`config.mk`:
```
export PLATFORM = asap7
export DESIGN_NAME = dispense_ctrl
export DESIGN_NICKNAME = d
export VERILOG_FILES = /design/src/rtl/vend_pkg.sv /design/src/rtl/price_rom.sv /design/src/rtl/dispense_ctrl.sv
export SDC_FILE = /design/constraint.sdc
export NUM_CORES = 1
export LEC_CHECK = 0
export ABC_AREA = 1
export BUFFER_PORTS_ARGS = -buffer_cell BUFx2_ASAP7_75t_R
export CORE_UTILIZATION = 35
export CORNER = TC
export DETAILED_ROUTE_END_ITERATION = 7
export PLACE_DENSITY = 0.62
export SKIP_CTS_REPAIR_TIMING = 1
export SYNTH_ARGS = -nofsm -noshare
export SYNTH_HDL_FRONTEND = slang
export SYNTH_HIERARCHICAL = 1
export SYNTH_MINIMUM_KEEP_SIZE = 0
export SYNTH_SLANG_ARGS = --single-unit
export TNS_END_PERCENT = 10
```
`constraint.sdc`:
```
# times in ps, capacitances in fF
create_clock -name clk -period 530 [get_ports clk]
set_input_delay 26.5 -clock clk [delete_from_list [all_inputs] [get_ports clk]]
set_output_delay 26.5 -clock clk [all_outputs]
set_load 2 [all_outputs]
```
`src/rtl/vend_pkg.sv`:
```
// rtl/vend_pkg.sv - shared state, fail-code and price constants for dispense_ctrl
package vend_pkg;

  typedef enum logic [2:0] {
    S_IDLE,
    S_CHECK,
    S_DEBIT,
    S_VEND,
    S_DONE,
    S_FAIL
  } state_t;

  localparam logic [1:0] FC_NONE    = 2'b00;
  localparam logic [1:0] FC_INVALID = 2'b01;
  localparam logic [1:0] FC_CREDIT  = 2'b10;
  localparam logic [1:0] FC_STOCK   = 2'b11;

  localparam logic [3:0] RETURN_KEY = 4'hF;

  localparam logic [5:0] PRICE_NONE = 6'd0;
  localparam logic [5:0] PRICE_LOW  = 6'd15;
  localparam logic [5:0] PRICE_MID  = 6'd20;
  localparam logic [5:0] PRICE_HIGH = 6'd25;

  localparam logic [3:0] STOCK_INIT = 4'd10;
  localparam int         NUM_ITEMS  = 12;

endpackage

```
`src/rtl/price_rom.sv`:
```
// rtl/price_rom.sv - combinational item key to nickel price lookup (0 = not vendable)
module price_rom
  import vend_pkg::*;
(
  input  logic [3:0] key,
  output logic [5:0] price
);

  always_comb begin
    price = PRICE_NONE;
    if (key != RETURN_KEY) begin
      case (key[3:2])
        2'd0:    price = PRICE_LOW;
        2'd1:    price = PRICE_MID;
        2'd2:    price = PRICE_HIGH;
        default: price = PRICE_NONE;
      endcase
    end
  end

endmodule

```
`src/rtl/dispense_ctrl.sv`:
```
// rtl/dispense_ctrl.sv - price check, nickel debit and timed motor drive; STOCK_TRACK_EN adds per-item stock
module dispense_ctrl
  import vend_pkg::*;
#(
  parameter int MOTOR_CYCLES = 25000000,
  parameter int MCNT_W       = 25
) (
  input  logic       clk,
  input  logic       reset_n,
  input  logic       enable,
  input  logic [3:0] item_key,
  input  logic [5:0] coin_count,
`ifdef STOCK_TRACK_EN
  input  logic       restock,
`endif
  output logic       down,
  output logic       vend_on,
  output logic [3:0] vend_sel,
  output logic       busy,
  output logic       succeed,
  output logic       fail,
  output logic [1:0] fail_code
);

  state_t            state_q, state_d;
  logic [3:0]        key_q, key_d;
  logic [MCNT_W-1:0] cnt_q, cnt_d;
  logic [1:0]        fcode_q, fcode_d;
  logic              down_q, down_d;
  logic              vend_on_q, vend_on_d;
  logic [3:0]        vend_sel_q, vend_sel_d;
  logic              busy_q, busy_d;
  logic              succeed_q, succeed_d;
  logic              fail_q, fail_d;
  logic [1:0]        fail_code_q, fail_code_d;
  logic [5:0]        price;
  logic              stock_empty;

  price_rom u_price_rom (
    .key   (key_q),
    .price (price)
  );

`ifdef STOCK_TRACK_EN
  logic [3:0] stock_q [16];
  logic [3:0] stock_d [16];

  assign stock_empty = (stock_q[key_q] == 4'd0);

  always_comb begin
    stock_d = stock_q;
    if (state_q == S_IDLE && restock) begin
      for (int i = 0; i < 16; i++) stock_d[i] = (i < NUM_ITEMS) ? STOCK_INIT : 4'd0;
    end else if (state_q == S_DONE && stock_q[key_q] != 4'd0) begin
      stock_d[key_q] = stock_q[key_q] - 4'd1;
    end
  end

  always_ff @(posedge clk) begin
    if (!reset_n) begin
      for (int i = 0; i < 16; i++) stock_q[i] <= (i < NUM_ITEMS) ? STOCK_INIT : 4'd0;
    end else begin
      stock_q <= stock_d;
    end
  end
`else
  assign stock_empty = 1'b0;
`endif

  // Outputs follow the current state one cycle late; busy also covers the
  // result-pulse cycle so an enable there is not taken.
  always_comb begin
    state_d     = state_q;
    key_d       = key_q;
    cnt_d       = cnt_q;
    fcode_d     = fcode_q;
    down_d      = (state_q == S_DEBIT);
    vend_on_d   = (state_q == S_VEND);
    vend_sel_d  = (state_q == S_VEND) ? key_q : 4'd0;
    succeed_d   = (state_q == S_DONE);
    fail_d      = (state_q == S_FAIL);
    fail_code_d = (state_q == S_FAIL) ? fcode_q : fail_code_q;

    case (state_q)
      S_IDLE: begin
        if (enable && !busy_q) begin
          key_d   = item_key;
          state_d = S_CHECK;
        end
      end
      S_CHECK: begin
        if (price == PRICE_NONE) begin
          fcode_d = FC_INVALID;
          state_d = S_FAIL;
        end else if (coin_count < price) begin
          fcode_d = FC_CREDIT;
          state_d = S_FAIL;
        end else if (stock_empty) begin
          fcode_d = FC_STOCK;
          state_d = S_FAIL;
        end else begin
          cnt_d   = MCNT_W'(price);
          state_d = S_DEBIT;
        end
      end
      S_DEBIT: begin
        if (cnt_q == MCNT_W'(1)) begin
          cnt_d   = MCNT_W'(MOTOR_CYCLES);
          state_d = S_VEND;
        end else begin
          cnt_d = cnt_q - MCNT_W'(1);
        end
      end
      S_VEND: begin
        if (cnt_q == MCNT_W'(1)) begin
          cnt_d   = '0;
          state_d = S_DONE;
        end else begin
          cnt_d = cnt_q - MCNT_W'(1);
        end
      end
      S_DONE:  state_d = S_IDLE;
      S_FAIL:  state_d = S_IDLE;
      default: state_d = S_IDLE;
    endcase

    busy_d = (state_d != S_IDLE) || (state_q == S_DONE) || (state_q == S_FAIL);
  end

  always_ff @(posedge clk) begin
    if (!reset_n) begin
      state_q     <= S_IDLE;
      key_q       <= '0;
      cnt_q       <= '0;
      fcode_q     <= FC_NONE;
      down_q      <= 1'b0;
      vend_on_q   <= 1'b0;
      vend_sel_q  <= '0;
      busy_q      <= 1'b0;
      succeed_q   <= 1'b0;
      fail_q      <= 1'b0;
      fail_code_q <= FC_NONE;
    end else begin
      state_q     <= state_d;
      key_q       <= key_d;
      cnt_q       <= cnt_d;
      fcode_q     <= fcode_d;
      down_q      <= down_d;
      vend_on_q   <= vend_on_d;
      vend_sel_q  <= vend_sel_d;
      busy_q      <= busy_d;
      succeed_q   <= succeed_d;
      fail_q      <= fail_d;
      fail_code_q <= fail_code_d;
    end
  end

  assign down      = down_q;
  assign vend_on   = vend_on_q;
  assign vend_sel  = vend_sel_q;
  assign busy      = busy_q;
  assign succeed   = succeed_q;
  assign fail      = fail_q;
  assign fail_code = fail_code_q;

endmodule

```
`asap7_excerpts/config.mk`:
```
# From asap7/config.mk (excerpt)
# A value set with ?= is a default, which the design's own settings replace.
export DONT_USE_CELLS          = *x1p*_ASAP7* *xp*_ASAP7*
export DONT_USE_CELLS          += SDF* ICG*
export IO_PLACER_H             ?= M4
export IO_PLACER_V             ?= M5
export MIN_ROUTING_LAYER       ?= M2
export MIN_CLK_ROUTING_LAYER   ?= M4
export MAX_ROUTING_LAYER       ?= M7
```
`asap7_excerpts/tech.lef`:
```
# From asap7/lef/asap7_tech_1x_201209.lef (excerpt)
LAYER M1
  TYPE ROUTING ;
  DIRECTION VERTICAL ;
  PITCH 0.036 ;
  WIDTH 0.018 ;
END M1
LAYER M2
  TYPE ROUTING ;
  DIRECTION HORIZONTAL ;
  WIDTH 0.018 ;
  PITCH 0.045 0.036 ;
END M2
LAYER M3
  TYPE ROUTING ;
  DIRECTION VERTICAL ;
  PITCH 0.036 ;
  WIDTH 0.018 ;
END M3
LAYER M4
  TYPE ROUTING ;
  DIRECTION HORIZONTAL ;
  PITCH 0.048 ;
  WIDTH 0.024 ;
END M4
LAYER M5
  TYPE ROUTING ;
  DIRECTION VERTICAL ;
  PITCH 0.048 ;
  WIDTH 0.024 ;
END M5
LAYER M6
  TYPE ROUTING ;
  DIRECTION HORIZONTAL ;
  PITCH 0.064 ;
  WIDTH 0.032 ;
END M6
LAYER M7
  TYPE ROUTING ;
  DIRECTION VERTICAL ;
  PITCH 0.064 ;
  WIDTH 0.032 ;
  TYPE ROUTING ;
  DIRECTION VERTICAL ;
END M7
# From asap7/lef/asap7sc7p5t_28_R_1x_220121a.lef (excerpt)
SITE asap7sc7p5t
  CLASS CORE ;
  SIZE 0.054 BY 0.270 ;
END asap7sc7p5t
```
`asap7_excerpts/setRC.tcl`:
```
# From asap7/setRC.tcl (excerpt)
# Resistance in kohm and capacitance in fF, per um of wire. Final timing uses extracted values instead.
set_layer_rc -layer M2 -resistance 4.62311E-02 -capacitance 1.84542E-01
set_layer_rc -layer M3 -resistance 3.63251E-02 -capacitance 1.53955E-01
set_layer_rc -layer M4 -resistance 2.03083E-02 -capacitance 1.89434E-01
set_layer_rc -layer M5 -resistance 1.93005E-02 -capacitance 1.71593E-01
set_layer_rc -layer M6 -resistance 1.18619E-02 -capacitance 1.76146E-01
set_layer_rc -layer M7 -resistance 1.25311E-02 -capacitance 1.47030E-01
set_wire_rc -signal -resistance 3.23151E-02 -capacitance 1.73323E-01
set_wire_rc -clock -resistance 5.13971E-02 -capacitance 1.44549E-01
```
`asap7_excerpts/cells.lib`:
```
/* Parts of the Liberty data used for synthesis and timing (excerpt, values as in the source). It
   holds, for a selection of cell families, the type with the most instances after synthesis of run
   1. Some cells of the worst setup path after layout of run 1 are included. Delay tables are given
   for some arcs of that path. Where several tables fit an arc's edges, the slowest sets its delay;
   tables that set no delay on this path are left out. The other tables are samples, cut to their
   first index points. All files have the units and conditions of the first. Other cells, attributes
   and tables are omitted. */
/* asap7/lib/NLDM/asap7sc7p5t_AO_RVT_TT_nldm_211120.lib.gz */
library (asap7sc7p5t_AO_RVT_TT_nldm_211120) {
  delay_model : table_lookup;
  capacitive_load_unit (1,ff);
  leakage_power_unit : "1pW";
  time_unit : "1ps";
  voltage_unit : "1V";
  input_threshold_pct_fall : 50;
  input_threshold_pct_rise : 50;
  nom_temperature : 25;
  nom_voltage : 0.7;
  output_threshold_pct_fall : 50;
  output_threshold_pct_rise : 50;
  slew_lower_threshold_pct_fall : 10;
  slew_lower_threshold_pct_rise : 10;
  slew_upper_threshold_pct_fall : 90;
  slew_upper_threshold_pct_rise : 90;
  operating_conditions (PVT_0P7V_25C) {
    process : 1;
    temperature : 25;
    voltage : 0.7;
  }
  lu_table_template (delay_template_7x7_x1) {
    variable_1 : input_net_transition;
    variable_2 : total_output_net_capacitance;
  }
  cell (AOI21x1_ASAP7_75t_R) {
    area : 0.11664;
    leakage_power () {
      value : 126.959;
    }
    pin (Y) {
      direction : output;
      function : "(!A1 * !B) + (!A2 * !B)";
    }
    pin (A1) {
      direction : input;
      capacitance : 1.11252;
      rise_capacitance : 1.09883;
      fall_capacitance : 1.11252;
    }
    pin (A2) {
      direction : input;
      capacitance : 0.963289;
      rise_capacitance : 0.963289;
      fall_capacitance : 0.962465;
    }
    pin (B) {
      direction : input;
      capacitance : 1.13437;
      rise_capacitance : 1.13437;
      fall_capacitance : 1.1324;
    }
  }
  cell (AOI22x1_ASAP7_75t_R) {
    area : 0.1458;
    pin (Y) {
      direction : output;
      function : "(!A1 * !B1) + (!A1 * !B2) + (!A2 * !B1) + (!A2 * !B2)";
      timing () {
        related_pin : "B1";
        timing_sense : negative_unate;
        timing_type : combinational;
        when : "(!A1 * A2 * B2)";
        cell_rise (delay_template_7x7_x1) {
          index_1 ("5, 10, 20, 40, 80, 160, 320");
          index_2 ("0.72, 1.44, 2.88, 5.76, 11.52, 23.04, 46.08");
          values ( \
            "12.5369, 15.367, 20.9742, 32.1341, 54.4161, 98.921, 187.872", \
            "13.9653, 16.807, 22.4304, 33.6163, 55.8895, 100.389, 189.344", \
            "16.6124, 19.5234, 25.144, 36.3666, 58.6701, 103.122, 192.072", \
            "20.7776, 24.1448, 30.409, 41.6455, 64.0026, 108.611, 197.509", \
            "26.5023, 30.847, 38.2892, 51.5829, 74.8938, 119.463, 208.368", \
            "34.5226, 40.1649, 49.9238, 66.4103, 93.8982, 141.114, 230.361", \
            "46.2066, 53.2686, 66.1141, 87.4171, 121.917, 178.42, 273.676" \
          );
        }
      }
    }
    pin (A1) {
      direction : input;
      capacitance : 1.07125;
      rise_capacitance : 1.07125;
      fall_capacitance : 1.05369;
    }
    pin (A2) {
      direction : input;
      capacitance : 1.20547;
      rise_capacitance : 1.20541;
      fall_capacitance : 1.20547;
    }
    pin (B1) {
      direction : input;
      capacitance : 0.977455;
      rise_capacitance : 0.977455;
      fall_capacitance : 0.976512;
    }
    pin (B2) {
      direction : input;
      capacitance : 1.12135;
      rise_capacitance : 1.10734;
      fall_capacitance : 1.12135;
    }
  }
}
/* asap7/lib/NLDM/asap7sc7p5t_INVBUF_RVT_TT_nldm_220122.lib.gz */
library (asap7sc7p5t_INVBUF_RVT_TT_nldm_211120) {
  cell (INVx1_ASAP7_75t_R) {
    area : 0.04374;
    leakage_power () {
      value : 51.1588;
    }
    pin (Y) {
      direction : output;
      function : "!A";
    }
    pin (A) {
      direction : input;
      capacitance : 0.619928;
      rise_capacitance : 0.619928;
      fall_capacitance : 0.619647;
    }
  }
}
/* asap7/lib/NLDM/asap7sc7p5t_OA_RVT_TT_nldm_211120.lib.gz */
library (asap7sc7p5t_OA_RVT_TT_nldm_211120) {
  lu_table_template (delay_template_7x7_x1) {
    variable_1 : input_net_transition;
    variable_2 : total_output_net_capacitance;
  }
  cell (OAI21x1_ASAP7_75t_R) {
    area : 0.11664;
    pin (Y) {
      direction : output;
      function : "(!A1 * !A2) + (!B)";
      timing () {
        related_pin : "B";
        timing_sense : negative_unate;
        timing_type : combinational;
        when : "(!A1 * A2)";
        cell_fall (delay_template_7x7_x1) {
          index_1 ("5, 10, 20, 40, 80, 160, 320");
          index_2 ("0.72, 1.44, 2.88, 5.76, 11.52, 23.04, 46.08");
          values ( \
            "8.22744, 10.3949, 14.5718, 22.8155, 39.2879, 71.8663, 137.19", \
            "9.81541, 11.8825, 16.1018, 24.424, 40.7615, 73.4679, 138.733", \
            "12.418, 15.0063, 19.373, 27.5656, 44.0847, 76.5652, 142.019", \
            "15.9785, 19.4435, 25.0625, 34.3845, 50.7779, 83.1818, 148.368", \
            "20.6534, 25.3402, 32.9824, 45.1841, 64.108, 96.8758, 162.109", \
            "26.772, 32.9743, 43.1117, 59.5788, 85.2036, 123.983, 189.428", \
            "34.6669, 42.8067, 56.4126, 78.2367, 112.787, 164.733, 242.815" \
          );
        }
      }
    }
    pin (A1) {
      direction : input;
      capacitance : 1.1124;
      rise_capacitance : 1.1124;
      fall_capacitance : 1.09705;
    }
    pin (A2) {
      direction : input;
      capacitance : 0.952497;
      rise_capacitance : 0.952497;
      fall_capacitance : 0.952422;
    }
    pin (B) {
      direction : input;
      capacitance : 1.25069;
      rise_capacitance : 1.24855;
      fall_capacitance : 1.25069;
    }
  }
}
/* asap7/lib/NLDM/asap7sc7p5t_SEQ_RVT_TT_nldm_220123.lib */
library (asap7sc7p5t_SEQ_RVT_TT_nldm_220123) {
  lu_table_template (delay_template_7x7) {
    variable_1 : input_net_transition;
    variable_2 : total_output_net_capacitance;
  }
  power_lut_template (passive_power_template_7x1) {
    variable_1 : input_transition_time;
  }
  cell (DFFHQNx1_ASAP7_75t_R) {
    area : 0.2916;
    leakage_power () {
      value : 229.737;
    }
    pin (QN) {
      direction : output;
      function : "IQN";
      timing () {
        related_pin : "CLK";
        timing_sense : non_unate;
        timing_type : rising_edge;
        cell_rise (delay_template_7x7) {
          index_1 ("5, 10, 20, 40, 80, 160, 320");
          index_2 ("0.72, 1.44, 2.88, 5.76, 11.52, 23.04, 46.08");
          values ( \
            "46.8856, 51.7585, 59.6949, 73.0025, 96.6372, 142.289, 233.065", \
            "48.6113, 53.4897, 61.4278, 74.7336, 98.3684, 144.016, 234.801", \
            "51.8696, 56.7494, 64.6866, 77.9935, 101.628, 147.28, 238.056", \
            "57.2704, 62.1524, 70.0953, 83.3979, 107.046, 152.682, 243.462", \
            "64.7174, 69.5804, 77.5282, 90.8352, 114.478, 160.117, 250.894", \
            "74.8327, 79.7006, 87.6505, 100.964, 124.6, 170.263, 261.046", \
            "88.0252, 92.9301, 100.866, 114.184, 137.832, 183.475, 274.383" \
          );
        }
      }
    }
    pin (CLK) {
      direction : input;
      capacitance : 0.474736;
      rise_capacitance : 0.474467;
      fall_capacitance : 0.474736;
      internal_power () {
        when : "(!D * !QN)";
        fall_power (passive_power_template_7x1) {
          index_1 ("5, 10, 20");
          values ( \
            "0.573837, 0.570405, 0.564506" \
          );
        }
      }
    }
    pin (D) {
      direction : input;
      capacitance : 0.558822;
      rise_capacitance : 0.558822;
      fall_capacitance : 0.555706;
    }
    ff (IQN,IQNN) {
      clocked_on : "CLK";
      next_state : "!D";
    }
  }
}
/* asap7/lib/NLDM/asap7sc7p5t_SIMPLE_RVT_TT_nldm_211120.lib.gz */
library (asap7sc7p5t_SIMPLE_RVT_TT_nldm_211120) {
  cell (NAND2x1_ASAP7_75t_R) {
    area : 0.08748;
    leakage_power () {
      value : 91.2355;
    }
    pin (Y) {
      direction : output;
      function : "(!A) + (!B)";
    }
    pin (A) {
      direction : input;
      capacitance : 0.990183;
      rise_capacitance : 0.990183;
      fall_capacitance : 0.953971;
    }
    pin (B) {
      direction : input;
      capacitance : 0.990331;
      rise_capacitance : 0.988843;
      fall_capacitance : 0.990331;
    }
  }
}
```
* Word-level counts from Yosys, hierarchy flattened
Cells that the tools add are included.
** Word-level totals
- Bits in registers :: 45
- Output and inout port bits :: 11
- Logic and storage cells :: 53
** Operators by class
- $add $sub $neg :: 1
- Magnitude comparators :: 1
- Equality and inequality tests :: 11
- Muxes and demuxes :: 15
- Reduce and logical (&&, ||, !) cells :: 14
** Operators with widths (number)
- $mux W25 :: 4
- $pmux W25 S3 :: 1
- $eq A25 B1 Y1 const B :: 1
- $sub A25 B1 Y25 const B :: 1
- $mux W3 :: 5
- $pmux W5 S3 :: 1
- $pmux W3 S4 :: 1
- $eq A3 B2 Y1 const B :: 2
- $eq A3 B3 Y1 const B :: 2
- $logic_not A6 Y1 :: 1
- $lt A6 B6 Y1 :: 1
- $mux W6 :: 1
- $reduce_and A2 Y1 :: 3
- $reduce_bool A3 Y1 :: 2
- $mux W2 :: 2
- $ne A2 B2 Y1 const B :: 2
- $ne A4 B4 Y1 const B :: 1
- $eq A3 B1 Y1 const B :: 1
- $logic_not A3 Y1 :: 1
- $reduce_and A3 Y1 :: 1
- $eq A2 B1 Y1 const B :: 1
- $eq A2 B2 Y1 const B :: 1
- $logic_not A2 Y1 :: 1
- $logic_or A1 B1 Y1 :: 2
- 3 further kinds :: 3

* Depth between registers and ports, before layout
Gate-level depths: netlist of run 1.
- Depth in word-level cells :: 10
- Mapped depth :: 12
- Gate-level depth less buffers :: 11

* Hierarchy
The synthesis of run 1 kept the hierarchy.
** By module, submodules not included
- dispense_ctrl :: instances 1, cells each 349, area each 41.903 um^2, sequential area each 13.122 um^2
- price_rom :: instances 1, cells each 7, area each 0.539 um^2, sequential area each 0.000 um^2

* Worst setup path before layout of run 1
No wires, ideal clock.
- Kind :: register -> register
- Start point :: reg key_q[2]
- End point :: reg cnt_q[2]
- Data arrival time :: 302.7 ps
- Data required time :: 508.5 ps
- Path slack :: 205.7 ps
- Stages on the path, launching flop included :: 13
- Clock period less this slack :: 324.3 ps
- Cells stage by stage :: DFFHQNx1 > INVx1 > INVx1 > BUFx2 > INVx1 > AOI22x1 > OAI21x1 > NAND2x1 > AOI21x1 > AOI21x1 > BUFx6f > AOI21x1 > AOI21x1
** On the way
- Longest elaborated chain between the ends :: 6
** Ends and longest elaborated chain
- start, declared :: RTL line dispense_ctrl.sv:26 : logic [3:0] key_q, key_d;
- start signal, assigned :: RTL line dispense_ctrl.sv:145 : key_q <= key_d;
- $eq A2 B2 Y1, or another cell as far along :: RTL line price_rom.sv:12 : case (key[3:2])
- $pmux W5 S3 :: RTL line price_rom.sv:12
- $mux W6 * :: RTL line price_rom.sv:11 : if (key != RETURN_KEY) begin
- via price[0] :: RTL line dispense_ctrl.sv:36 : logic [5:0] price;
- $lt A6 B6 Y1 or $logic_not A6 Y1 (tied branches) :: RTL line dispense_ctrl.sv:95, dispense_ctrl.sv:92
- $ne A2 B2 Y1 (no line)
- $reduce_and A3 Y1 (no line) *
- end signal, assigned :: RTL line dispense_ctrl.sv:146 : cnt_q <= cnt_d;
- end, declared :: RTL line dispense_ctrl.sv:27 : logic [MCNT_W-1:0] cnt_q, cnt_d;
The timed path passes the listed nets; every way through them passes the cells marked *. The select of a mux whose other input is x is not followed.
A chain may end at the register's enable or synchronous reset.

* Worst setup path in the final report of run 1
- Start point :: reg key_q[2]
- End point :: reg cnt_q[16]
The elaborated chain is that of the path after synthesis.

* Cells and area after synthesis of run 1, for the excerpt's cell types
** Instances and area
- INVx1 :: number 56, area of all instances 2.449 um^2
- DFFHQNx1 :: number 45, area of all instances 13.122 um^2
- AOI21x1 :: number 44, area of all instances 5.132 um^2
- NAND2x1 :: number 39, area of all instances 3.412 um^2
- OAI21x1 :: number 15, area of all instances 1.750 um^2
- AOI22x1 :: number 2, area of all instances 0.292 um^2
- other types (33) :: number 155, area of all instances 16.286 um^2
- total :: number 356, area of all instances 42.442 um^2

* Worst setup path after layout of run 1, arc by arc
Loads are pin plus wire capacitance. Wire resistance can move a delay away from a plain table lookup.
** Launch
- Kind :: register -> register
- Clock arrival at the launching flip-flop :: 58.6 ps
** Arcs
- DFFHQNx1 :: timing arc CLK to QN, edges rise to rise, wire delay to the input 0.0 ps, input transition 28.6 ps, fanout 1, load 0.77 fF, arc delay 54.5 ps, output arrival 113.1 ps
- INVx1 :: timing arc A to Y, edges rise to fall, wire delay to the input 0.1 ps, input transition 18.0 ps, fanout 5, load 4.77 fF, arc delay 23.6 ps, output arrival 136.8 ps
- INVx1 :: timing arc A to Y, edges fall to rise, wire delay to the input 0.3 ps, input transition 36.7 ps, fanout 6, load 4.23 fF, arc delay 32.3 ps, output arrival 169.4 ps
- INVx1 :: timing arc A to Y, edges rise to fall, wire delay to the input 0.6 ps, input transition 44.9 ps, fanout 3, load 2.83 fF, arc delay 25.2 ps, output arrival 195.3 ps
- AOI22x1 :: timing arc B1 to Y, edges fall to rise, wire delay to the input 0.2 ps, input transition 29.3 ps, fanout 2, load 2.48 fF, arc delay 25.9 ps, output arrival 221.4 ps
- OAI21x1 :: timing arc B to Y, edges rise to fall, wire delay to the input 0.1 ps, input transition 33.1 ps, fanout 1, load 1.17 fF, arc delay 16.7 ps, output arrival 238.2 ps
- NAND2x1 :: timing arc B to Y, edges fall to rise, wire delay to the input 0.1 ps, input transition 18.0 ps, fanout 1, load 1.06 fF, arc delay 14.2 ps, output arrival 252.5 ps
- AOI21x1 :: timing arc A2 to Y, edges rise to fall, wire delay to the input 0.1 ps, input transition 16.5 ps, fanout 2, load 2.08 fF, arc delay 14.4 ps, output arrival 267.1 ps
- AOI21x1 :: timing arc A2 to Y, edges fall to rise, wire delay to the input 0.1 ps, input transition 19.4 ps, fanout 14, load 14.93 fF, arc delay 68.1 ps, output arrival 335.2 ps
- BUFx3 :: timing arc A to Y, edges rise to rise, wire delay to the input 1.5 ps, input transition 146.9 ps, fanout 5, load 5.70 fF, arc delay 47.5 ps, output arrival 384.2 ps
- NAND2x1 :: timing arc B to Y, edges rise to fall, wire delay to the input 0.3 ps, input transition 24.2 ps, fanout 1, load 1.15 fF, arc delay 12.6 ps, output arrival 397.1 ps
- AOI21x1 :: timing arc A2 to Y, edges fall to rise, wire delay to the input 0.1 ps, input transition 14.4 ps, fanout 1, load 0.67 fF, arc delay 12.5 ps, output arrival 409.8 ps
** At the end point
- Data arrival time :: 409.9 ps
- Data required time :: 575.9 ps
- Path slack :: 166.0 ps

==> impl_metrics.toml, run 1 <==
[timing]
setup_violations = 0
timing.max_slew.rel_slack_pct = 54.0
max_clock_freq_mhz = 2750
slew_violations = 0
timing.final.hold_violations = 0
totalNegativeSetupSlack_ps = 0
final.hold.worst_slack_ps = 3.43
grt_setup_unrepaired = "false"
final_worst_path_period_share_pct = 68.7
worst_slew_pin_slew_ps = 147
period_minus_slack_ps = 364
worst_clock_skew_on_the_final_layout_ps = 3.93

[floorplan]
floorplan.die_area_um2 = 169
die_width_um = 13.0
core-area_um2 = 118
dieHeight_um = 13.0
floorplan.rows = 40
initial_core_util_pct = 35.8
floorplan.io_pins = 24

[worst_setup_path]
critPathMaxFanout = 14
cp_slowest_stage_delay_ps = 68
timing.critical_path.buf_inv = 4
worst_setup_path_end_kind = "flip-flop"
path_delay_family = "compound AO/OA/AOI/OAI gates"
slowest_stage = "AOI21x1_ASAP7_75t_R"
cp-startpoint = "key_q[2]"
cp.arrival_ps = 410
worstPathCellList = "INVx1 -> INVx1 -> INVx1 -> AOI22x1 -> OAI21x1 -> NAND2x1 -> AOI21x1 -> AOI21x1 -> BUFx3 -> NAND2x1 -> AOI21x1"
criticalPathCategory = "flip-flop to flip-flop"
reg_to_reg_startpoint = "key_q[2]"
startpoint_type = "flip-flop"
worstPathRequired_ps = 576

[power_and_ir_drop]
worst_ir_drop_vdd_v = 0.00529
cellPowerDensity_mw_per_mm2 = 16400
total_leakage_power_nw = 39.9

[global_route]
use_m4_pct = 1.22
grt.overflow.total = 0
grt.total_usage_pct = 5.48
grt_busiest_layer = "M2"
grt_use_m3_pct = 10.9
global_route_track_usage_on_m2_pct = 12.6
grt_pass1_vias = 2714
grt_max_degree = 26
first_pass_grt_wire_length_mm = 1.20

[run_status]
run_status = "finished clean"

[logic_synthesis]
yosysUniqueCellTypes = 39
syn_area_per_cell_um2 = 0.119
netlist_instances = 356
ys.warnings.count = 33
yosysSeqAreaShare_pct = 30.9
post_syn_area_um2 = 42.4
synth.net_count = 369
synth.ff_latch_count = 45

[layout]
drive_gt1_share_pct = 26.1
post_synthesis_to_final_layout_area_growth_pct = 10.5
nets = 392
antenna_cells_inserted = 0

[clock_tree]
cts_htree_levels = 2
clock_tree.root_cell = "BUFx4_ASAP7_75t_R"
clock_latency_ps = 59
clk_pin_slew_worst_paths_ps = 29
clkSinkCount = 45
clock_buffers_created_by_tritoncts = 5
deepest_clock_path_buffer_count = 2
cts_tree = "done"

[routing]
vias_per_cell = 6.04
detail_route.wirelength_um = 716
detail_route.iter0.violations = 33
firstDrtPassIters = 3
drc = 0
routed_wire_length_per_instance_um = 1.56
via_count = 2780
antenna_violating_nets_post_route = 0

[place]
port_buffers = 23
weighted_congestion_at_the_end_of_routability_driven_global_placement = 0.510
hpwlAfterDp_um = 543

[flow_run]
max_cap_violations = 0

[min_path]
timing.hold.worst.class = "input port to flip-flop"
hold_path.startpoint = "item_key[0]"
cells by family (layout without fill, tap and decap cells):
group | Yosys count | in the layout | share of synthesized area [%]
buffers and inverters | 75 | 99 | 9.34
xor gates and xnor gates | 9 | 9 | 3.50
other | 1 | 1 | 0.103
AOI/OAI and AO/OA | 96 | 96 | 25.7
DFF | 45 | 45 | 30.9
and+or+nand+nor | 130 | 130 | 30.5
routing by layer:
metal / vias up / wire length (µm) / share of wire (%)
M5: 0 / 26 / 3.6
M1: 1180 / - / -
M6: 0 / 0 / 0
M4: 22 / 24 / 3.4
M3: 63 / 351 / 49
M2: 1515 / 314 / 44
M7: - / 0 / 0
layout make-up:
type                       instances  area [µm²]
clock buffer                       6       0.948
inverter                          61        2.76
timing repair buffer              30        2.23
tap                               80        2.33
sequential                        45        13.1
multi-input combinational        235        25.3
clock inverter                     2       0.175
fill                             624        71.5
tie                                1      0.0437
Yosys cell counts (all sizes together):
| library cell | count | area [µm²] |
|---|---|---|
| AO21 | 9 | 0.787 |
| AND2 | 11 | 1.02 |
| NOR3 | 2 | 0.321 |
| NAND3 | 7 | 1.39 |
| XNOR2 | 2 | 0.335 |
| AO22 | 1 | 0.131 |
| OR4 | 1 | 0.102 |
| OA22 | 1 | 0.146 |
| TIELO | 1 | 0.0437 |
| OR2 | 5 | 0.437 |
| XOR2 | 7 | 1.15 |
| INV | 61 | 2.76 |
| OAI22 | 1 | 0.146 |
| NOR2 | 40 | 3.79 |
| BUF | 14 | 1.21 |
| OA21 | 19 | 1.94 |
| OAI21 | 15 | 1.75 |
| OR3 | 2 | 0.175 |
| DFFHQN | 45 | 13.1 |
| AND3 | 12 | 1.05 |
| AOI22 | 2 | 0.292 |
| OA211 | 3 | 0.350 |
| AOI21 | 44 | 5.13 |
| NAND2 | 41 | 3.70 |
| AND4 | 8 | 0.831 |
| OA31 | 1 | 0.219 |
| AND5 | 1 | 0.117 |
per-stage QoR:
step	power [W]	utilization [%]	cell area (µm²)	setup slack (ps)	std cells
global placement	0.000695	38.4	45.5	174	448
finish	0.000768	39.6	46.9	166	460
global route	0.000802	39.6	46.9	147	460
CTS	0.000772	39.4	46.6	165	456
detailed placement	0.000699	38.4	45.5	166	448
floorplan	0.000660	-	42.4	206	356
state kept, by name, indices dropped and copies added (netlist names):
signal / count
busy: 1
fail_code: 2
key_q: 4
vend_sel: 4
fail: 1
fcode_q: 2
state_q: 3
cnt_q: 25
down: 1
vend_on: 1
succeed: 1
placed cells by master, fill, tap and decap left out, drive strengths merged:
master	count
AND3	12
AO21	9
OA21	19
OA211	3
OAI21	15
NAND2	41
AOI21	44
INV	63
BUF	36
NAND3	7
OA22	1
OR2	5
OR3	2
NOR2	40
AND4	8
NOR3	2
DFFHQN	45
OAI22	1
OA31	1
OR4	1
AND5	1
AND2	11
AOI22	2
XOR2	7
XNOR2	2
AO22	1
TIELO	1
worst paths after layout:
check	to	depth (start not counted)	slack, ps
worst max register to register	cnt_q[16]	11	166
worst max-delay path	cnt_q[16]	11	166
worst min register to register	vend_sel[0]	2	59
worst min-delay path	key_q[0]	3	3
worst register-to-register path: cells and delay by family (launching register included):
kind | cells | stage delay, ps
AO/OA/AOI/OAI | 5 | 138
buffers and inverters | 4 | 131
AND/OR/NAND/NOR | 2 | 27
flip-flops | 1 | 54
where the power goes:
part	total [W]	switching, W	internal, W	leakage (nW)
logic	0.000502	0.000305	0.000197	28.4
clock network	0.0000754	0.0000375	0.0000379	1.52
registers	0.000190	0.0000350	0.000155	9.97
No activity file was read; power rests on OpenSTA's default activity.
==> run 2: changes to the inputs <==
--- a/config.mk
+++ b/config.mk
@@ -10,7 +10,7 @@
 export CORE_UTILIZATION = 35
 export CORNER = TC
 export DETAILED_ROUTE_END_ITERATION = 7
-export PLACE_DENSITY = 0.62
+export PLACE_DENSITY = 0.64
 export SKIP_CTS_REPAIR_TIMING = 1
 export SYNTH_ARGS = -nofsm -noshare
 export SYNTH_HDL_FRONTEND = slang
==> constraint.sdc (replaced) <==
# times in ps, capacitances in fF
create_clock -name clk -period 310 [get_ports clk]
set_input_delay 15.5 -clock clk [delete_from_list [all_inputs] [get_ports clk]]
set_output_delay 15.5 -clock clk [all_outputs]
set_load 2 [all_outputs]
==> impl_metrics.toml, run 2 (same netlist as run 1, synthesis figures left out) <==
[timing]
max_clock_freq_mhz = 3340
period_minus_slack_ps = 300
slew_violations = 0
final_worst_path_period_share_pct = 96.7
setup_violations = 0
timing.final.hold_violations = 0
worst_slew_pin_slew_ps = 132
timing.max_slew.rel_slack_pct = 58.9
totalNegativeSetupSlack_ps = 0
worst_clock_skew_on_the_final_layout_ps = 3.88
grt_setup_unrepaired = "true"
worst_slack_ps = 10.2

[clock_tree]
cts_htree_levels = 2
clkSinkCount = 45
clk_pin_slew_worst_paths_ps = 29
clock_latency_ps = 59
clock_buffers_created_by_tritoncts = 5
clock_tree.root_cell = "BUFx4_ASAP7_75t_R"
deepest_clock_path_buffer_count = 2
cts_tree = "done"

[global_route]
first_pass_grt_wire_length_mm = 1.20
grt.total_usage_pct = 5.47
grt.overflow.total = 0
grt_max_degree = 25
grt_pass1_vias = 2736

[layout]
drive_gt1_share_pct = 30.0
max_reg_flops = 25
finish.utilization_pct = 40.8
post_synthesis_to_final_layout_area_growth_pct = 13.7
antenna_cells_inserted = 0
nets = 405
top_register = "cnt_q"
leading_cell_type_in_the_layout_fill_and_taps_excluded = "INVx1_ASAP7_75t_R"
num-fill-cells = 593
most_frequent_cells_in_the_layout = "INVx1_ASAP7_75t_R (50), DFFHQNx1_ASAP7_75t_R (45), AOI21x1_ASAP7_75t_R (44)"

[power_and_ir_drop]
switching_share_pct = 48.6
switchingPower_w = 0.000652
power.share.clock_pct = 9.8
final_total_power_w = 0.00134
pwr-share-seq_pct = 23.6
share_comb_of_total_power_pct = 66.6
worst_ir_drop_vdd_v = 0.0105
cellPowerDensity_mw_per_mm2 = 27800
p_int_w = 0.000690
total_leakage_power_nw = 42.1

[worst_setup_path]
criticalPathCategory = "flip-flop to flip-flop"
worstPathRequired_ps = 356
cp.arrival_ps = 346
critPathMaxFanout = 13
startpoint_type = "flip-flop"
worst_setup_path_end_kind = "flip-flop"

[floorplan]
die_width_um = 13.0
floorplan.rows = 40
initial_core_util_pct = 35.8
core-area_um2 = 118
floorplan.die_area_um2 = 169
dieHeight_um = 13.0
floorplan.io_pins = 24

[place]
hpwlAfterDp_um = 550
dp_worst_setup_slack_ps = 5.01
weighted_congestion_at_the_end_of_routability_driven_global_placement = 0.508
port_buffers = 23

[routing]
routed_wire_length_per_instance_um = 1.50
drc = 0
vias_per_cell = 5.97
via_count = 2822
detail_route.iter0.violations = 39
detail_route.wirelength_um = 709
antenna_violating_nets_post_route = 0
firstDrtPassIters = 3

[flow_run]
max_cap_violations = 0

[run_status]
run_status = "finished clean"

[min_path]
timing.hold.worst.class = "input port to flip-flop"
run 2: path summary, 6_finish.rpt:
path	start	endpoint	slack, ps	depth (start not counted)
setup / recovery	key_q[2]	cnt_q[22]	10	10
hold / removal	item_key[0]	key_q[0]	8	4
setup reg to reg	key_q[2]	cnt_q[22]	10	10
hold reg to reg	key_q[1]	vend_sel[1]	57	2
run 2: through the flow:
stage	hold slack, ps	instances	area [µm²]
final	8.32	473	48.3
after global routing	5.73	473	48.3
after CTS	-26.5	465	47.6
after detailed placement	43.2	457	46.5
after global placement	42.9	457	46.5
after floorplan	26.3	356	42.5
run 2: cell type report:
| class | instances | area (µm²) | share of cell area, % |
|---|---|---|---|
| multi-input cells | 235 | 25.3 | 52.4 |
| repair buffers | 43 | 3.43 | 7.10 |
| clock inverters | 2 | 0.233 | 0.483 |
| tie cells | 1 | 0.0437 | 0.0906 |
| inverters | 61 | 2.84 | 5.89 |
| flip-flops and latches | 45 | 13.1 | 27.2 |
| well taps | 80 | 2.33 | 4.83 |
| clock buffers | 6 | 0.948 | 1.96 |
run 2: routing by layer:
metal  part of all wire (%)  wire [µm]  track usage, %
M7                        0          0               0
M6                        0          0               0
M5                      3.7         26            2.17
M4                      3.9         28            1.01
M3                       50        357            11.3
M2                       42        296            12.2
run 2: power groups by stage:
| stage | logic, W | registers, W | clock network (W) |
|---|---|---|---|
| global placement | 0.000888 | 0.000325 | 0 |
| floorplan | 0.000812 | 0.000318 | 0 |
| global route | 0.000943 | 0.000320 | 0.000139 |
| finish | 0.000894 | 0.000316 | 0.000132 |
| CTS | 0.000895 | 0.000316 | 0.000134 |
| detailed placement | 0.000891 | 0.000325 | 0 |
run 2: worst max-delay path, stage by stage (launching register included):
cell and delay, ps:
DFFHQNx1_ASAP7_75t_R 57, INVx2_ASAP7_75t_R 21, XOR2x1_ASAP7_75t_R 35, AO22x1_ASAP7_75t_R 37
INVx1_ASAP7_75t_R 12, NAND2x1_ASAP7_75t_R 14, AOI21x1_ASAP7_75t_R 15, AOI21x1_ASAP7_75t_R 22
BUFx6f_ASAP7_75t_R 33, NOR2x1_ASAP7_75t_R 20, AOI21x1_ASAP7_75t_R 16
==> run 3: changes to the inputs <==
--- a/config.mk
+++ b/config.mk
@@ -11,6 +11,7 @@
 export CORNER = TC
 export DETAILED_ROUTE_END_ITERATION = 7
 export PLACE_DENSITY = 0.64
+export SETUP_SLACK_MARGIN = 40.0
 export SKIP_CTS_REPAIR_TIMING = 1
 export SYNTH_ARGS = -nofsm -noshare
 export SYNTH_HDL_FRONTEND = slang
==> constraint.sdc (replaced) <==
# times in ps, capacitances in fF
create_clock -name clk -period 265 [get_ports clk]
set_input_delay 13.25 -clock clk [delete_from_list [all_inputs] [get_ports clk]]
set_output_delay 13.25 -clock clk [all_outputs]
set_load 2 [all_outputs]
==> impl_metrics.toml, run 3 (same netlist as run 1, synthesis figures left out) <==
[floorplan]
floorplan.die_area_um2 = 169
dieHeight_um = 13.0
floorplan.rows = 40
floorplan.io_pins = 24
initial_core_util_pct = 35.8
die_width_um = 13.0
core-area_um2 = 118

[power_and_ir_drop]
power.share.clock_pct = 8.2
cellPowerDensity_mw_per_mm2 = 34100
p_int_w = 0.00101
share_comb_of_total_power_pct = 72.5
switchingPower_w = 0.000820
pwr-share-seq_pct = 19.3
worst_ir_drop_vdd_v = 0.0147
final_total_power_w = 0.00183
switching_share_pct = 44.8
total_leakage_power_nw = 51.7

[min_path]
timing.hold.worst.class = "input port to flip-flop"

[worst_setup_path]
worst_setup_path_end_kind = "flip-flop"
worstPathRequired_ps = 310
cp.arrival_ps = 332
critPathMaxFanout = 6
criticalPathCategory = "flip-flop to flip-flop"
startpoint_type = "flip-flop"

[global_route]
grt_pass1_vias = 2835
first_pass_grt_wire_length_mm = 1.23
grt.overflow.total = 0
grt.total_usage_pct = 5.64
grt_max_degree = 25

[run_status]
failed_checks = "setup timing"
run_status = "finished, violations left"

[routing]
vias_per_cell = 5.78
firstDrtPassIters = 3
via_count = 3046
drc = 0
detail_route.wirelength_um = 764
antenna_violating_nets_post_route = 0
detail_route.iter0.violations = 55
routed_wire_length_per_instance_um = 1.45

[timing]
setup_violations = 25
worst_slew_pin_slew_ps = 89.8
max_clock_freq_mhz = 3490
final_worst_path_period_share_pct = 108
slew_violations = 0
timing.final.hold_violations = 0
worst_clock_skew_on_the_final_layout_ps = 4.32
worst_slack_ps = -21.9
timing.max_slew.rel_slack_pct = 71.9
grt_setup_unrepaired = "true"
period_minus_slack_ps = 287
final.hold.worst_slack_ps = 1.84

[place]
hpwlAfterDp_um = 598
port_buffers = 23
dp_worst_setup_slack_ps = -24.1
weighted_congestion_at_the_end_of_routability_driven_global_placement = 0.561

[layout]
leading_cell_type_in_the_layout_fill_and_taps_excluded = "BUFx3_ASAP7_75t_R"
finish.utilization_pct = 45.3
antenna_cells_inserted = 0
drive_gt1_share_pct = 39.8
num-fill-cells = 599
max_reg_flops = 25
nets = 459
most_frequent_cells_in_the_layout = "BUFx3_ASAP7_75t_R (57), INVx1_ASAP7_75t_R (49), DFFHQNx1_ASAP7_75t_R (45)"
post_synthesis_to_final_layout_area_growth_pct = 26.2
top_register = "cnt_q"

[clock_tree]
clkSinkCount = 45
deepest_clock_path_buffer_count = 2
clk_pin_slew_worst_paths_ps = 29
cts_htree_levels = 2
clock_tree.root_cell = "BUFx4_ASAP7_75t_R"
cts_tree = "done"
clock_buffers_created_by_tritoncts = 5
clock_latency_ps = 59

[flow_run]
max_cap_violations = 0
==> run 3: changes by cell type in the layout (fill, tap and decap cells not counted), moves of 2 or more <==
| cell | before | now |
|---|---|---|
| BUFx3_ASAP7_75t_R | 10 | 57 |
| BUFx6f_ASAP7_75t_R | 2 | 9 |
| INVx3_ASAP7_75t_R | 1 | 4 |
| NOR2x1_ASAP7_75t_R | 35 | 32 |
| NOR2x2_ASAP7_75t_R | 5 | 8 |
| INVx6_ASAP7_75t_R | 2 | 0 |
==> run 3: worst max-delay path, stage by stage, from the launching register on <==
cell and delay [ps]:
DFFHQNx1_ASAP7_75t_R 59, INVx2_ASAP7_75t_R 19, NOR2x2_ASAP7_75t_R 20, INVx3_ASAP7_75t_R 14
NAND2x1_ASAP7_75t_R 14, NAND2x1_ASAP7_75t_R 11, NAND2x1_ASAP7_75t_R 14, AOI21x1_ASAP7_75t_R 12
OAI21x1_ASAP7_75t_R 23, AOI21x1_ASAP7_75t_R 21, BUFx6f_ASAP7_75t_R 26, OR2x2_ASAP7_75t_R 25
AOI21x1_ASAP7_75t_R 12
==> run 3: final cells by class <==
cell class | count | area [µm²] | area share (%)
Tap cell | 80 | 2.33 | 4.35
Clock buffer | 6 | 0.948 | 1.77
Tie cell | 1 | 0.0437 | 0.0816
Multi-Input combinational cell | 235 | 25.5 | 47.6
Clock inverter | 2 | 0.175 | 0.327
Sequential cell | 45 | 13.1 | 24.5
Inverter | 61 | 2.89 | 5.39
Timing Repair Buffer | 97 | 8.56 | 16.0
==> run 3: final timing paths <==
path	start	endpoint	slack, ps	cells past startpoint
worst max-delay path	key_q[3]	cnt_q[17]	-22	12
worst min register to register	key_q[1]	vend_sel[1]	59	2
worst max register to register	key_q[3]	cnt_q[17]	-22	12
worst min-delay path	reset_n	cnt_q[4]	2	3
==> run 3: per-layer routing <==
metal / up-vias / GRT usage [%] / wire length [µm]
M7: - / 0 / 0
M6: 0 / 0 / 0
M5: 0 / 2.08 / 26
M4: 26 / 1.17 / 29
M3: 73 / 11.6 / 386
M2: 1634 / 12.5 / 321
M1: 1313 / - / -
==> run 3: power groups by stage <==
stage	clock, W	combinational, W	sequential [W]
after global placement	0	0.00128	0.000363
final	0.000149	0.00133	0.000353
after global routing	0.000157	0.00139	0.000357
after CTS	0.000151	0.00129	0.000353
after detailed placement	0	0.00129	0.000364
after floorplan	0	0.000953	0.000372
==> run 3: per-stage QoR <==
stage                     std cells  cell area, µm²  TNS [ps]
after floorplan                 356            42.6      -526
after global placement          506            51.1      -250
final                           527            53.6      -324
after global routing            527            53.6      -611
after CTS                       514            52.2      -352
after detailed placement        506            51.1      -335
